### src/rtl/chess_pkg.sv
// Shared definitions for the move generator: piece codes, move-word geometry
// and the drain-stage state encoding.
package chess_pkg;

    localparam logic [2:0] EMPTY  = 3'd0;
    localparam logic [2:0] PAWN   = 3'd1;
    localparam logic [2:0] KNIGHT = 3'd2;
    localparam logic [2:0] BISHOP = 3'd3;
    localparam logic [2:0] ROOK   = 3'd4;
    localparam logic [2:0] QUEEN  = 3'd5;
    localparam logic [2:0] KING   = 3'd6;

    localparam logic WHITE = 1'b0;
    localparam logic BLACK = 1'b1;

    localparam int MOVW  = 19;
    localparam int NMOV  = 8;
    localparam int WORDW = 160;

    localparam logic [MOVW-1:0] PVOID = '0;

    typedef enum logic [2:0] {
        ST_IDLE,
        ST_WAIT,
        ST_SCAN,
        ST_LOAD,
        ST_EMIT,
        ST_FIN
    } coll_state_t;

    // LSB of slot k; slot 0 sits just below the 8 reserved top bits.
    function automatic int slot_lo(input int k);
        return WORDW - 8 - MOVW * (k + 1);
    endfunction

endpackage

### src/rtl/move_collector_slot_picker.sv
// Lowest-set-bit finder over the per-word valid-slot mask.
module move_slot_picker #(
    parameter int NMOV = 8,
    parameter int IDXW = 3
) (
    input  logic [NMOV-1:0] i_mask,
    output logic            o_any,
    output logic [IDXW-1:0] o_idx
);

    always_comb begin
        o_any = |i_mask;
        o_idx = '0;
        for (int k = NMOV - 1; k >= 0; k--) begin
            if (i_mask[k]) begin
                o_idx = k[IDXW-1:0];
            end
        end
    end

endmodule

### src/rtl/move_collector.sv
// Drains the column move FIFOs A..H after all columns finish, unpacks the
// non-void move slots and streams them one per cycle over valid/ready.
module move_collector
    import chess_pkg::*;
#(
    parameter int NCOL  = 8,
    parameter int NMOV  = 8,
    parameter int MOVW  = 19,
    parameter int WORDW = 160,
    parameter int CNTW  = 10
) (
    input  logic                  clk,
    input  logic                  reset_n,
    input  logic                  start,
    input  logic [NCOL-1:0]       col_done,
    input  logic [NCOL-1:0]       fifo_empty,
    input  logic [NCOL*WORDW-1:0] fifo_data,
    output logic [NCOL-1:0]       rden,
    output logic [MOVW-1:0]       mv_out,
    output logic [2:0]            mv_col,
    output logic                  mv_valid,
    input  logic                  mv_ready,
    output logic                  busy,
    output logic                  pass_done,
    output logic [CNTW-1:0]       mv_count
);

    coll_state_t      r_state;
    coll_state_t      w_next;
    logic [2:0]       r_ptr;
    logic [NMOV-1:0]  r_mask;
    logic [MOVW-1:0]  r_slot [NMOV];
    logic [NCOL-1:0]  r_rden;
    logic             r_pass_done;
    logic [CNTW-1:0]  r_cnt;

    logic [WORDW-1:0] w_word;
    logic [MOVW-1:0]  w_slot [NMOV];
    logic [NMOV-1:0]  w_ld_mask;
    logic [NMOV-1:0]  w_pick_mask;
    logic [NMOV-1:0]  w_mask_cleared;
    logic             w_any;
    logic [2:0]       w_idx;
    logic             w_hs;
    logic             w_last_col;

    always_comb begin
        w_word = '0;
        for (int i = 0; i < NCOL; i++) begin
            if (r_ptr == i[2:0]) begin
                w_word = fifo_data[i*WORDW +: WORDW];
            end
        end
    end

    always_comb begin
        for (int k = 0; k < NMOV; k++) begin
            w_slot[k]    = w_word[slot_lo(k) +: MOVW];
            w_ld_mask[k] = (w_slot[k] != PVOID);
        end
    end

    // LOAD only needs "any slot valid"; EMIT needs the index of the next slot.
    assign w_pick_mask = (r_state == ST_LOAD) ? w_ld_mask : r_mask;

    move_slot_picker #(
        .NMOV (NMOV),
        .IDXW (3)
    ) u_picker (
        .i_mask (w_pick_mask),
        .o_any  (w_any),
        .o_idx  (w_idx)
    );

    assign w_hs           = (r_state == ST_EMIT) && mv_ready;
    assign w_mask_cleared = r_mask & ~(NMOV'(1) << w_idx);
    assign w_last_col     = (r_ptr == 3'(NCOL - 1));

    always_comb begin
        w_next = r_state;
        case (r_state)
            ST_IDLE: if (start) w_next = ST_WAIT;
            ST_WAIT: if (&col_done) w_next = ST_SCAN;
            ST_SCAN: begin
                if (!fifo_empty[r_ptr]) begin
                    w_next = ST_LOAD;
                end else if (w_last_col) begin
                    w_next = ST_FIN;
                end
            end
            ST_LOAD: w_next = w_any ? ST_EMIT : ST_SCAN;
            ST_EMIT: if (w_hs && (w_mask_cleared == '0)) w_next = ST_SCAN;
            ST_FIN:  w_next = ST_IDLE;
            default: w_next = ST_IDLE;
        endcase
    end

    always_ff @(posedge clk or negedge reset_n) begin
        if (!reset_n) begin
            r_state     <= ST_IDLE;
            r_ptr       <= '0;
            r_mask      <= '0;
            r_rden      <= '0;
            r_pass_done <= 1'b0;
            r_cnt       <= '0;
        end else begin
            r_state     <= w_next;
            // LOAD is only entered from SCAN with the pointer unchanged.
            r_rden      <= (w_next == ST_LOAD) ? (NCOL'(1) << r_ptr) : '0;
            r_pass_done <= (r_state == ST_FIN);
            case (r_state)
                ST_IDLE: begin
                    if (start) begin
                        r_ptr <= '0;
                        r_cnt <= '0;
                    end
                end
                ST_SCAN: begin
                    if (fifo_empty[r_ptr] && !w_last_col) begin
                        r_ptr <= r_ptr + 3'd1;
                    end
                end
                ST_LOAD: r_mask <= w_ld_mask;
                ST_EMIT: begin
                    if (w_hs) begin
                        r_mask <= w_mask_cleared;
                        if (r_cnt != '1) begin
                            r_cnt <= r_cnt + 1'b1;
                        end
                    end
                end
                default: ;
            endcase
        end
    end

    always_ff @(posedge clk) begin
        if (r_state == ST_LOAD) begin
            for (int k = 0; k < NMOV; k++) begin
                r_slot[k] <= w_slot[k];
            end
        end
    end

    assign mv_valid  = (r_state == ST_EMIT);
    assign mv_out    = mv_valid ? r_slot[w_idx] : '0;
    assign mv_col    = mv_valid ? r_ptr : 3'd0;
    assign busy      = (r_state != ST_IDLE);
    assign rden      = r_rden;
    assign pass_done = r_pass_done;
    assign mv_count  = r_cnt;

endmodule

### config.mk
export PLATFORM = ihp-sg13g2
export DESIGN_NAME = move_collector
export DESIGN_NICKNAME = d
export VERILOG_FILES = /design/src/rtl/chess_pkg.sv /design/src/rtl/move_collector_slot_picker.sv /design/src/rtl/move_collector.sv
export SDC_FILE = /design/constraint.sdc
export NUM_CORES = 1
export LEC_CHECK = 0
export BUFFER_PORTS_ARGS = -buffer_cell sg13g2_buf_2
export CAP_MARGIN = 0
export CORE_AREA = 35 35 427 430
export CTS_BUF_LIST = sg13g2_buf_8
export CTS_CLUSTER_DIAMETER = 40
export DETAILED_ROUTE_END_ITERATION = 6
export DIE_AREA = 0 0 462 465
export SYNTH_ARGS = -nofsm -noshare
export SYNTH_HDL_FRONTEND = slang
export SYNTH_SLANG_ARGS = --single-unit
### constraint.sdc
create_clock -name clk -period 4.4 [get_ports clk]
set_clock_uncertainty 0.05 [all_clocks]
set_input_delay 0.22 -clock clk [delete_from_list [all_inputs] [get_ports clk]]
set_output_delay 0.22 -clock clk [all_outputs]
set_load 0.02 [all_outputs]
==> reports/summary.txt, run 1 <==
status = complete, but fails checks
failing checks = fanout limit
total CTS buffers = 49
Place WS = -0.1935 ns
number of synthesized register bits = 185
Die Span Y = 465 microns
WL final = 282100 microns
die area = 214800 sq um
Iter 0 DRT Violations = 3446
Combinational Power Share = 37.0%
worst-skew pair later-pin latency = 0.33 ns
Detail Route Antenna Nets = 0
share of cells above drive strength 1 = 39.77%
clock share of power = 22.1%
vias per cell = 7.118
die width = 462 microns
Worst R2R Path Depth = 18
fin crit period = 4.289 ns
most frequent cells in the layout = buf_2 (1378), mux2_1 (439), buf_1 (259)
relative slew slack = 78.53%
n_taps = 0
Gate Count Post-Synth = 2136
Clock transition at path regs = 0.03 ns
First-pass DRT Iterations = 5
final setup margin = 0.1110 ns
PwrDens = 121.6 nW/um^2
DP Area = 49380 sq um
r2r endpoint = r_state[2]
Register-to-Register Setup Slack = 0.71 ns
Crit Path Max Fanout = 8
final-report hold violation count = 0
first-pass GRT wire length = 339800 microns
Slew Limit Fails = 0
DR vias = 27170
Worst Hold Class = in -> async
CP Launch Type = flop
pin count of the biggest net entering global routing = 17
CTS tree = built
max-fanout violation count = 1
Synth warnings = 1
Top Ports = 1343
vias in the first global route = 25890
CP Data Arrival Time = 4.02 ns
internal power = 4409 uW
Net Switching = 1813 uW
max cap viols = 0
NumNets Final = 5094
core region area = 152500 sq um
syn_area_per_cell = 17.55 sq um
antenna violations before repair = 83
Final GP Congestion = 0.7128
total gr overflow = 0
Routed WL per cell = 73.90 microns
max frequency = 0.2332 GHz
Slew @ Worst Pin = 0.5383 ns
area grow syn2layout = 36.67%
sequential share of power = 40.9%
Cell Area, Synth = 37490 sq um
Cell variety after synth = 39
Final Instance Area = 51240 sq um
total track usage = 16.20%
CTS H-tree depth = 5
WP data required = 4.13 ns
clock sink count = 185
Layout fillers = 10290
part of the cycle the worst path needs = 97.48%
commonest non-fill, non-tap cell in the layout = buf_2
Starting Density = 24.58%
worst r2r src = r_ptr[0]
Crit Path Class = reg -> out
root cell of the clock tree = buf_8
CTS max path bufs = 3
DP HPWL = 260300 microns
switch share = 29.10%
PortBufs = 1278
crit path capture type = output port
final setup fails = 0
Row Count = 103
VDD IR max = 0.002718 V
residual DRC count = 0
Seq/Total Area, Yosys = 24.18%
Leakage = 6.597 uW
[area by class of cell]
| class | instances | area [sq um] | share of cell area, % |
|---|---|---|---|
| multi-input combinational | 1671 | 24240 | 47.30 |
| timing repair buffer | 1684 | 15250 | 29.76 |
| sequential | 185 | 9068 | 17.70 |
| clock buffer | 49 | 1156 | 2.256 |
| tie | 152 | 1103 | 2.153 |
| inverter | 51 | 290.3 | 0.5666 |
| antenna | 18 | 97.98 | 0.1912 |
| clock inverter | 7 | 38.10 | 0.07436 |
[metal layers]
layer / global-route usage, % / routed length (microns)
Metal3: 29.66 / 142300
Metal4: 1.465 / 18800
Metal5: 0.6817 / 3568
Metal2: 33.28 / 117400
[cells by family (layout without fill, tap and decap cells)]
kind of cell | count (synthesis) | count (layout) | share of synthesized area, %
and+or+nand+nor | 674 | 674 | 16.95
AOI/OAI and AO/OA | 410 | 410 | 11.48
buffers and inverters | 279 | 1791 | 11.46
xor gates and xnor gates | 5 | 5 | 0.1936
other | 1 | 170 | 0.01936
muxes | 582 | 582 | 35.73
DFF | 185 | 185 | 24.18
[cells in the mapped netlist]
library cell    n  area share [%]
or4_1          10            0.39
buf_8          55             3.5
o21ai_1       134             3.2
nand3b_1       32             1.1
a21oi_2         2           0.077
nand3_1        93             2.3
a22oi_1       144             4.2
or2_1          16            0.39
a221oi_1       42             1.6
nor4_2          8            0.46
buf_4          47             1.8
buf_2          45             1.1
nand2_1       117             2.3
nand2b_1       22            0.53
or3_1           1           0.034
nor3_2          2           0.087
xor2_1          4            0.15
mux4_1        142              14
a21o_1         24            0.81
and2_1         84             2.0
nor2_2          1           0.029
buf_1          54             1.0
nand2_2         1           0.029
xnor2_1         1           0.039
inv_4           2           0.058
and3_1         10            0.34
nand4_1        33            0.96
nor3_1         43             1.0
and4_1         28             1.1
nor2b_1        88             2.1
inv_1          48            0.70
nor2_1         68             1.3
inv_2           1           0.019
buf_16         27             3.3
dfrbpq_1      185              24
tiehi           1           0.019
nor4_1         17            0.49
mux2_1        440              21
a21oi_1        64             1.5
[what timing repair did]
action,CTS,global route
pin swaps,11,23
hold endpoints to repair,0,0
hold buffers,0,0
setup endpoints to repair,19,19
gates cloned,0,0
setup buffers,9,24
gates resized for setup,15,38
[flip-flops by register name (all words and copies together), names as in the netlist]
register and count:
rden 8, pass_done 1, r_ptr 3, r_mask 8, r_slot 152, mv_count 10
r_state 3
[metrics by stage]
step           setup TNS [ns]  cells  total power [uW]  hold WS, ns  util [%]
2_1_floorplan               0   2287              3814       0.2122         -
3_3_place_gp                0   3708              4739       0.2214     32.37
3_5_place_dp           -1.490   3710              4766       0.2254     32.38
4_1_cts                     0   3775              6117      0.01522     33.26
5_1_grt             -0.004206   3817              6380     0.003635     33.60
6_report                    0   3817              6229      0.05650     33.60
[power by group through the flow]
stage	registers (uW)	clock network, uW	logic, uW
after floorplan	2490	0	1330
after detailed placement	2560	0	2210
after CTS	2540	1350	2220
final	2550	1370	2310
after global routing	2550	1420	2400
after global placement	2560	0	2180
[how the worst max path moves through the flow]
stage | startpoint | to | slack, ns | cells past startpoint
final | r_ptr[0] | mv_out[15] | 0.11 | 20
after CTS | r_ptr[2] | mv_out[3] | 0.002 | 21
after global placement | r_ptr[2] | mv_out[8] | 0.15 | 20
after floorplan | r_ptr[0] | mv_out[17] | 1.72 | 18
after detailed placement | r_ptr[2] | mv_out[8] | -0.19 | 21
after global routing | r_ptr[2] | mv_out[2] | -0.004 | 25
[critical path, cell delays in order (launching register included)]
cell and delay [ns]:
dfrbpq_2 0.28, buf_8 0.15, buf_2 0.16, buf_4 0.17, buf_2 0.15, nor2b_1 0.06, mux4_1 0.35, a221oi_1 0.36
and2_1 0.18, and4_1 0.20, a21oi_1 0.14, nor4_2 0.18, a21o_1 0.17, buf_8 0.12, buf_4 0.13, buf_1 0.10
mux2_1 0.18, mux2_1 0.12, a22oi_1 0.27, inv_1 0.09, buf_2 0.13
Note: power is estimated with default switching activity, not from simulation.
==> run 2, diff against run 1 <==
--- a/config.mk
+++ b/config.mk
@@ -7,11 +7,12 @@
 export LEC_CHECK = 0
 export BUFFER_PORTS_ARGS = -buffer_cell sg13g2_buf_2
 export CAP_MARGIN = 0
-export CORE_AREA = 35 35 427 430
+export CORE_AREA = 35 35 420 423
 export CTS_BUF_LIST = sg13g2_buf_8
 export CTS_CLUSTER_DIAMETER = 40
 export DETAILED_ROUTE_END_ITERATION = 6
-export DIE_AREA = 0 0 462 465
+export DIE_AREA = 0 0 455 458
 export SYNTH_ARGS = -nofsm -noshare
 export SYNTH_HDL_FRONTEND = slang
 export SYNTH_SLANG_ARGS = --single-unit
+export TNS_END_PERCENT = 50
==> reports/summary.txt, run 2 (synthesis gave the netlist of run 1 again) <==
CTS max path bufs = 3 (unchanged)
VDD IR max = 0.002721 V (+0.11%)
crit path capture type = output port
Row Count = 101 (-1.9%)
Starting Density = 25.51% (+0.92 points)
clock sink count = 185 (unchanged)
Die Span Y = 458 microns (-1.5%)
max cap viols = 0 (unchanged)
Hold Buf Count CTS = 0 (unchanged)
CTS tree = built
DR vias = 26830 (-1.2%)
total track usage = 16.50% (+0.30 points)
die area = 208400 sq um (-3.0%)
relative slew slack = 71.06% (-7.5 points)
clock share of power = 21.9% (-0.2 points)
total gr overflow = 0 (unchanged)
Detail Route Antenna Nets = 0 (unchanged)
commonest non-fill, non-tap cell in the layout = buf_2
core region area = 147000 sq um (-3.6%)
worst-skew pair later-pin latency = 0.32 ns (about the same)
max-fanout violation count = 1 (unchanged)
Tot Pwr = 6181 uW (-0.77%)
max reg flops = 152 (unchanged)
die width = 455 microns (-1.5%)
final setup fails = 0 (unchanged)
PortBufs = 1278 (unchanged)
CP Data Arrival Time = 4.03 ns (about the same)
Crit Path Max Fanout = 8 (unchanged)
CP Launch Type = flop
pin count of the biggest net entering global routing = 17 (unchanged)
Worst R2R Path Depth = 19 (+1)
Crit Path Class = reg -> out
crit path cell chain = buf_8 -> buf_2 -> buf_1 -> buf_1 -> mux2_1 -> mux4_1 -> nand3b_1 -> or4_1 -> or4_1 -> a21oi_2 -> nor4_2 -> a221oi_1 -> buf_8 -> buf_2 -> mux2_1 -> mux2_1 -> a22oi_1 -> inv_1 -> buf_2
part of the cycle the worst path needs = 97.66% (+0.19 points)
Register-to-Register Setup Slack = 0.66 ns (-0.05 ns)
First-pass DRT Iterations = 5 (unchanged)
fin util = 34.61% (+1.0 points)
Clock transition at path regs = 0.03 ns (about the same)
NumNets Final = 5067 (-0.53%)
Routed WL per cell = 73.65 microns (-0.34%)
WL final = 279300 microns (-0.99%)
r2r endpoint = r_state[2]
n_taps = 0 (unchanged)
switch share = 28.74% (-0.36 points)
vias per cell = 7.076 (-0.59%)
fin crit period = 4.297 ns (+0.008219 ns)
sequential share of power = 41.1% (+0.2 points)
failing checks = fanout limit
most flop-heavy register = r_slot
DP HPWL = 257900 microns (-0.95%)
share of cells above drive strength 1 = 39.10% (-0.67 points)
CP max-delay cell = or4_1
worst r2r src = r_ptr[0]
vias in the first global route = 25570 (-1.2%)
RSZ-0062 raised after global routing = no
residual DRC count = 0 (unchanged)
final-report hold violation count = 0 (unchanged)
total CTS buffers = 49 (unchanged)
CTS H-tree depth = 5 (unchanged)
final setup TNS = 0 ns (unchanged)
Net Switching = 1776 uW (-2.0%)
internal power = 4398 uW (-0.26%)
Critical Path Max Stage Delay = 0.30 ns (-0.06 ns)
Slew @ Worst Pin = 0.7257 ns (+0.1874 ns)
most frequent cells in the layout = buf_2 (1351), mux2_1 (439), buf_1 (265)
PwrDens = 121.5 nW/um^2 (about the same)
first-pass GRT wire length = 335800 microns (-1.2%)
status = complete, but fails checks
Slew Limit Fails = 0 (unchanged)
Worst Hold Class = in -> async
area grow syn2layout = 35.66%
Leakage = 6.273 uW (-4.9%)
max frequency = 0.2327 GHz (-0.19%)
antenna violations before repair = 73 (-12%)
Worst setup startpoint = r_ptr[2]
root cell of the clock tree = buf_8
Combinational Power Share = 37.0% (about the same)
WP data required = 4.13 ns (about the same)
Final GP Congestion = 0.7382 (+3.6%)
Iter 0 DRT Violations = 2915 (-15%)
Top Ports = 1343 (unchanged)
run 2: routing by layer:
layer | GRT usage [%] | routed length (microns) | vias to the layer above | part of all wire, %
Metal2 | 33.73 | 116200 | 13270 | 42
Metal4 | 1.494 | 18310 | 194 | 6.6
Metal3 | 30.44 | 141100 | 1826 | 51
Metal1 | - | - | 11540 | -
Metal5 | 0.5387 | 3688 | - | 1.3
run 2: through the flow:
stage                     instance area (sq um)  worst slack, ns  hold slack, ns  cells
after global placement                    49220           0.3442          0.2206   3696
after global routing                      50840          0.01151         0.04931   3789
after floorplan                           38590            1.717          0.2122   2287
after detailed placement                  49220           0.3485          0.2283   3696
final                                     50860           0.1028         0.08056   3792
after CTS                                 50450         0.005485         0.06362   3754
run 2: final cells by class:
| cell class | count | area (sq um) |
|---|---|---|
| fill | 9851 | 96110 |
| multi-input combinational | 1671 | 24190 |
| timing repair buffer | 1657 | 14900 |
| sequential | 185 | 9068 |
| clock buffer | 49 | 1156 |
| tie | 152 | 1103 |
| inverter | 51 | 290.3 |
| antenna | 20 | 108.9 |
| clock inverter | 7 | 38.10 |
run 2: worst max-delay path: cells and delay by family (launching register included):
family	cells	cell delay, ns
simple gates	4	0.82
flops	1	0.23
compound gates	3	0.64
mux	4	0.83
buf+inv	8	1.18
run 2: power groups by stage:
stage	sequential, uW	combinational [uW]	clock, uW
4_1_cts	2540	2210	1340
3_5_place_dp	2550	2190	0
3_3_place_gp	2550	2170	0
5_1_grt	2550	2380	1410
2_1_floorplan	2490	1330	0
6_report	2540	2290	1350
run 2: repair_timing:
action,CTS,global route
pin swaps,2,17
resized for setup,2,29
cloned,0,0
endpoints found under the setup margin,1,19
endpoints found under the hold margin,0,0
setup buffers,2,18
run 2: worst max-delay path by stage:
stage	to	slack (ns)	cells past startpoint
after floorplan	mv_out[17]	1.72	18
after global placement	mv_out[9]	0.34	19
after detailed placement	mv_out[9]	0.35	18
after CTS	mv_out[9]	0.005	18
after global routing	mv_out[9]	0.01	19
final	mv_out[9]	0.10	19
==> run 3, diff against run 2 <==
--- a/config.mk
+++ b/config.mk
@@ -5,13 +5,14 @@
 export SDC_FILE = /design/constraint.sdc
 export NUM_CORES = 1
 export LEC_CHECK = 0
+export ABC_AREA = 1
 export BUFFER_PORTS_ARGS = -buffer_cell sg13g2_buf_2
 export CAP_MARGIN = 0
-export CORE_AREA = 35 35 420 423
+export CORE_AREA = 35 35 429 432
 export CTS_BUF_LIST = sg13g2_buf_8
 export CTS_CLUSTER_DIAMETER = 40
 export DETAILED_ROUTE_END_ITERATION = 6
-export DIE_AREA = 0 0 455 458
+export DIE_AREA = 0 0 464 467
 export SYNTH_ARGS = -nofsm -noshare
 export SYNTH_HDL_FRONTEND = slang
 export SYNTH_SLANG_ARGS = --single-unit
==> reports/summary.txt, run 3 <==
status = complete, but fails checks
failing checks = fanout limit
final setup margin = 0.2329 ns (+0.1301 ns)
CP Launch Type = flop
top_reg_cell synth = dfrbpq_1
DR vias = 27680 (+3.1%)
Layout fillers = 11000 (+12%)
area grow syn2layout = 38.05%
Seq/Total Area, Yosys = 26.01% (+1.8 points)
RSZ-0062 raised after global routing = yes
GR Util Metal3 = 24.83% (-5.6 points)
DP Area = 46290 sq um (-6.0%)
max-fanout violation count = 1 (unchanged)
worst-skew pair later-pin latency = 0.34 ns (+0.02 ns)
internal power = 5469 uW (+24%)
total gr overflow = 0 (unchanged)
WL final = 239100 microns (-14%)
Final GP Congestion = 0.6974 (-5.5%)
Metal2 WL = 103400 microns (-11%)
routed wl Metal3 = 118300 microns (-16%)
die width = 464 microns (+2.0%)
fin crit period = 4.167 ns (-0.1301 ns)
First-pass DRT Iterations = 7 (+2)
sequential share of power = 31.7% (-9.4 points)
max reg flops = 152 (unchanged)
switch share = 42.93% (+14 points)
CTS H-tree depth = 5 (unchanged)
relative slew slack = 74.71% (+3.7 points)
syn_area_per_cell = 12.05 sq um (-31%)
part of the cycle the worst path needs = 94.71% (-3.0 points)
NumNets Final = 5828 (+15%)
Worst R2R Path Depth = 26 (+7)
PortBufs = 1278 (unchanged)
Worst Hold Class = in -> async
grt Metal4 use = 0.7312% (-0.76 points)
CTS tree = built
Routed WL per cell = 52.70 microns (-28%)
Crit Path Class = reg -> out
max cap viols = 0 (unchanged)
Detail Route Antenna Nets = 0 (unchanged)
max frequency = 0.2400 GHz (+3.1%)
root cell of the clock tree = buf_8
clock sink count = 185 (unchanged)
Top Usage Layer GRT = Metal2
core region area = 154700 sq um (+5.3%)
first-pass GRT wire length = 295800 microns (-12%)
Combinational Power Share = 54.0% (+17 points)
Place WS = -0.3879 ns (-0.7364 ns)
Leakage = 6.842 uW (+9.1%)
post-synth top area share = 26.01% (+1.8 points)
antenna violations before repair = 26 (-64%)
Crit Path Max Fanout = 8 (unchanged)
total track usage = 13.63% (-2.9 points)
most flop-heavy register = r_slot
Slew Limit Fails = 0 (unchanged)
final setup fails = 0 (unchanged)
Clock transition at path regs = 0.03 ns (about the same)
most frequent cells in the layout = buf_2 (1322), nand2_1 (723), nor2_1 (365)
die area = 216700 sq um (+4.0%)
share of cells above drive strength 1 = 33.38% (-5.7 points)
residual DRC count = 0 (unchanged)
Synth warnings = 1 (unchanged)
n_taps = 0 (unchanged)
vias in the first global route = 26580 (+3.9%)
Starting Density = 22.52% (-3.0 points)
most frequent cell after synthesis = nand2_1
Synth area leader = dfrbpq_1
Post-synth top cells = nand2_1 (727), nor2_1 (371), nor2b_1 (271), a22oi_1 (239), inv_1 (206)
commonest non-fill, non-tap cell in the layout = buf_2
WP data required = 4.13 ns (about the same)
number of synthesized register bits = 185 (unchanged)
Metal4 Wirelength = 13890 microns (-24%)
Gate Count Post-Synth = 2893 (+35%)
vias per cell = 6.100 (-14%)
total CTS buffers = 49 (unchanged)
Die Span Y = 467 microns (+2.0%)
pin count of the biggest net entering global routing = 17 (unchanged)
final setup TNS = 0 ns (unchanged)
final-report hold violation count = 0 (unchanged)
Slew @ Worst Pin = 0.6341 ns (-0.09167 ns)
CTS max path bufs = 3 (unchanged)
Cell variety after synth = 35 (-10%)
VDD IR max = 0.01026 V (+280%)
ranking of synthesized cells by area = dfrbpq_1 (26%), nand2_1 (15%), nor2_1 (7.7%)
crit path capture type = output port
Cell Area, Synth = 34850 sq um (-7.0%)
Final Instance Area = 48110 sq um (-5.4%)
GR Util Metal2 = 28.70% (-5.0 points)
Top Ports = 1343 (unchanged)
Net Switching = 4120 uW (+130%)
Iter 0 DRT Violations = 2695 (-7.5%)
CP Data Arrival Time = 3.90 ns (-0.13 ns)
clock share of power = 14.3% (-7.6 points)
Row Count = 104 (+3.0%)
PwrDens = 199.5 nW/um^2 (+64%)
Tot Pwr = 9596 uW (+55%)
DP HPWL = 217300 microns (-16%)
[run 3: changes by cell type after synthesis, sizes merged, moves of 53 or more]
cell / delta
nand2: +632
and2: -66
a21oi: +53
nor2: +322
inv: +161
mux4: -142
nor2b: +186
a22oi: +95
mux2: -333
[run 3: kinds of logic (layout without fill, tap and decap cells)]
family	Yosys count	in the layout	synth area share (%)
xor gates and xnor gates	1	1	0.04166
muxes	107	107	5.572
other	1	156	0.02083
DFF	185	185	26.01
and+or+nand+nor	1656	1656	38.21
AOI/OAI and AO/OA	528	528	15.15
buffers and inverters	415	1904	14.99
[run 3: worst max-delay path, stage by stage (launching register included)]
cell,delay (ns)
dfrbpq_2,0.25
inv_8,0.06
buf_2,0.15
nor2_1,0.08
buf_4,0.13
buf_2,0.19
buf_1,0.19
a22oi_1,0.23
nand3_1,0.21
nor2_1,0.19
nand2_1,0.13
nor2b_1,0.09
nand3_1,0.10
buf_4,0.11
nand2_1,0.04
nand2_1,0.06
nor2_2,0.09
nand2_1,0.08
nand2b_2,0.07
a21oi_2,0.05
buf_8,0.10
buf_1,0.14
a22oi_1,0.14
nand3_1,0.21
o21ai_1,0.21
nor2b_2,0.10
buf_2,0.13
[run 3: per-stage QoR]
stage,hold WS (ns),utilization (%),cells
after floorplan,0.2254,-,3044
after global placement,0.2249,29.91,4440
after detailed placement,0.2297,29.91,4440
after CTS,0.04834,30.88,4513
after global routing,0.02424,31.09,4535
final,0.09198,31.09,4537
[run 3: power groups by stage]
stage	registers, uW	clock network, uW	logic (uW)
6_report	3040	1370	5180
5_1_grt	3080	1470	5610
4_1_cts	3050	1390	5000
3_5_place_dp	3060	0	4920
3_3_place_gp	3060	0	4870
2_1_floorplan	2940	0	3150
[run 3: final timing paths]
kind / startpoint / endpoint / slack [ns]
max: r_ptr[2] / mv_out[1] / 0.23
min: reset_n / pass_done / 0.09
max reg2reg: r_ptr[2] / r_state[2] / 0.84
min reg2reg: r_state[1] / pass_done / 0.24
max in group asynchronous: reset_n / r_mask[3] / 3.52
min in group clk: fifo_data[186] / r_slot[6][7] / 0.14
[run 3: what timing repair did]
action / CTS / global route
pin swaps: 7 / 16
setup buffers: 17 / 20
hold buffers: 0 / 0
gates resized for setup: 13 / 24
endpoints found under the setup margin: 19 / 19
[run 3: final cells by class]
type,instances,area [sq um],share of cell area (%)
multi-input combinational,2292,20650,42.93
tie,152,1103,2.293
clock buffer,49,1156,2.402
inverter,212,1232,2.561
clock inverter,7,38.10,0.07920
sequential,185,9068,18.85
antenna,4,21.77,0.04526
timing repair buffer,1636,14840,30.85
[run 3: per-layer routing]
metal / share of wire [%] / vias up
Metal1: - / 12800
Metal2: 43 / 13050
Metal3: 49 / 1661
Metal4: 5.8 / 158
Metal5: 1.5 / -
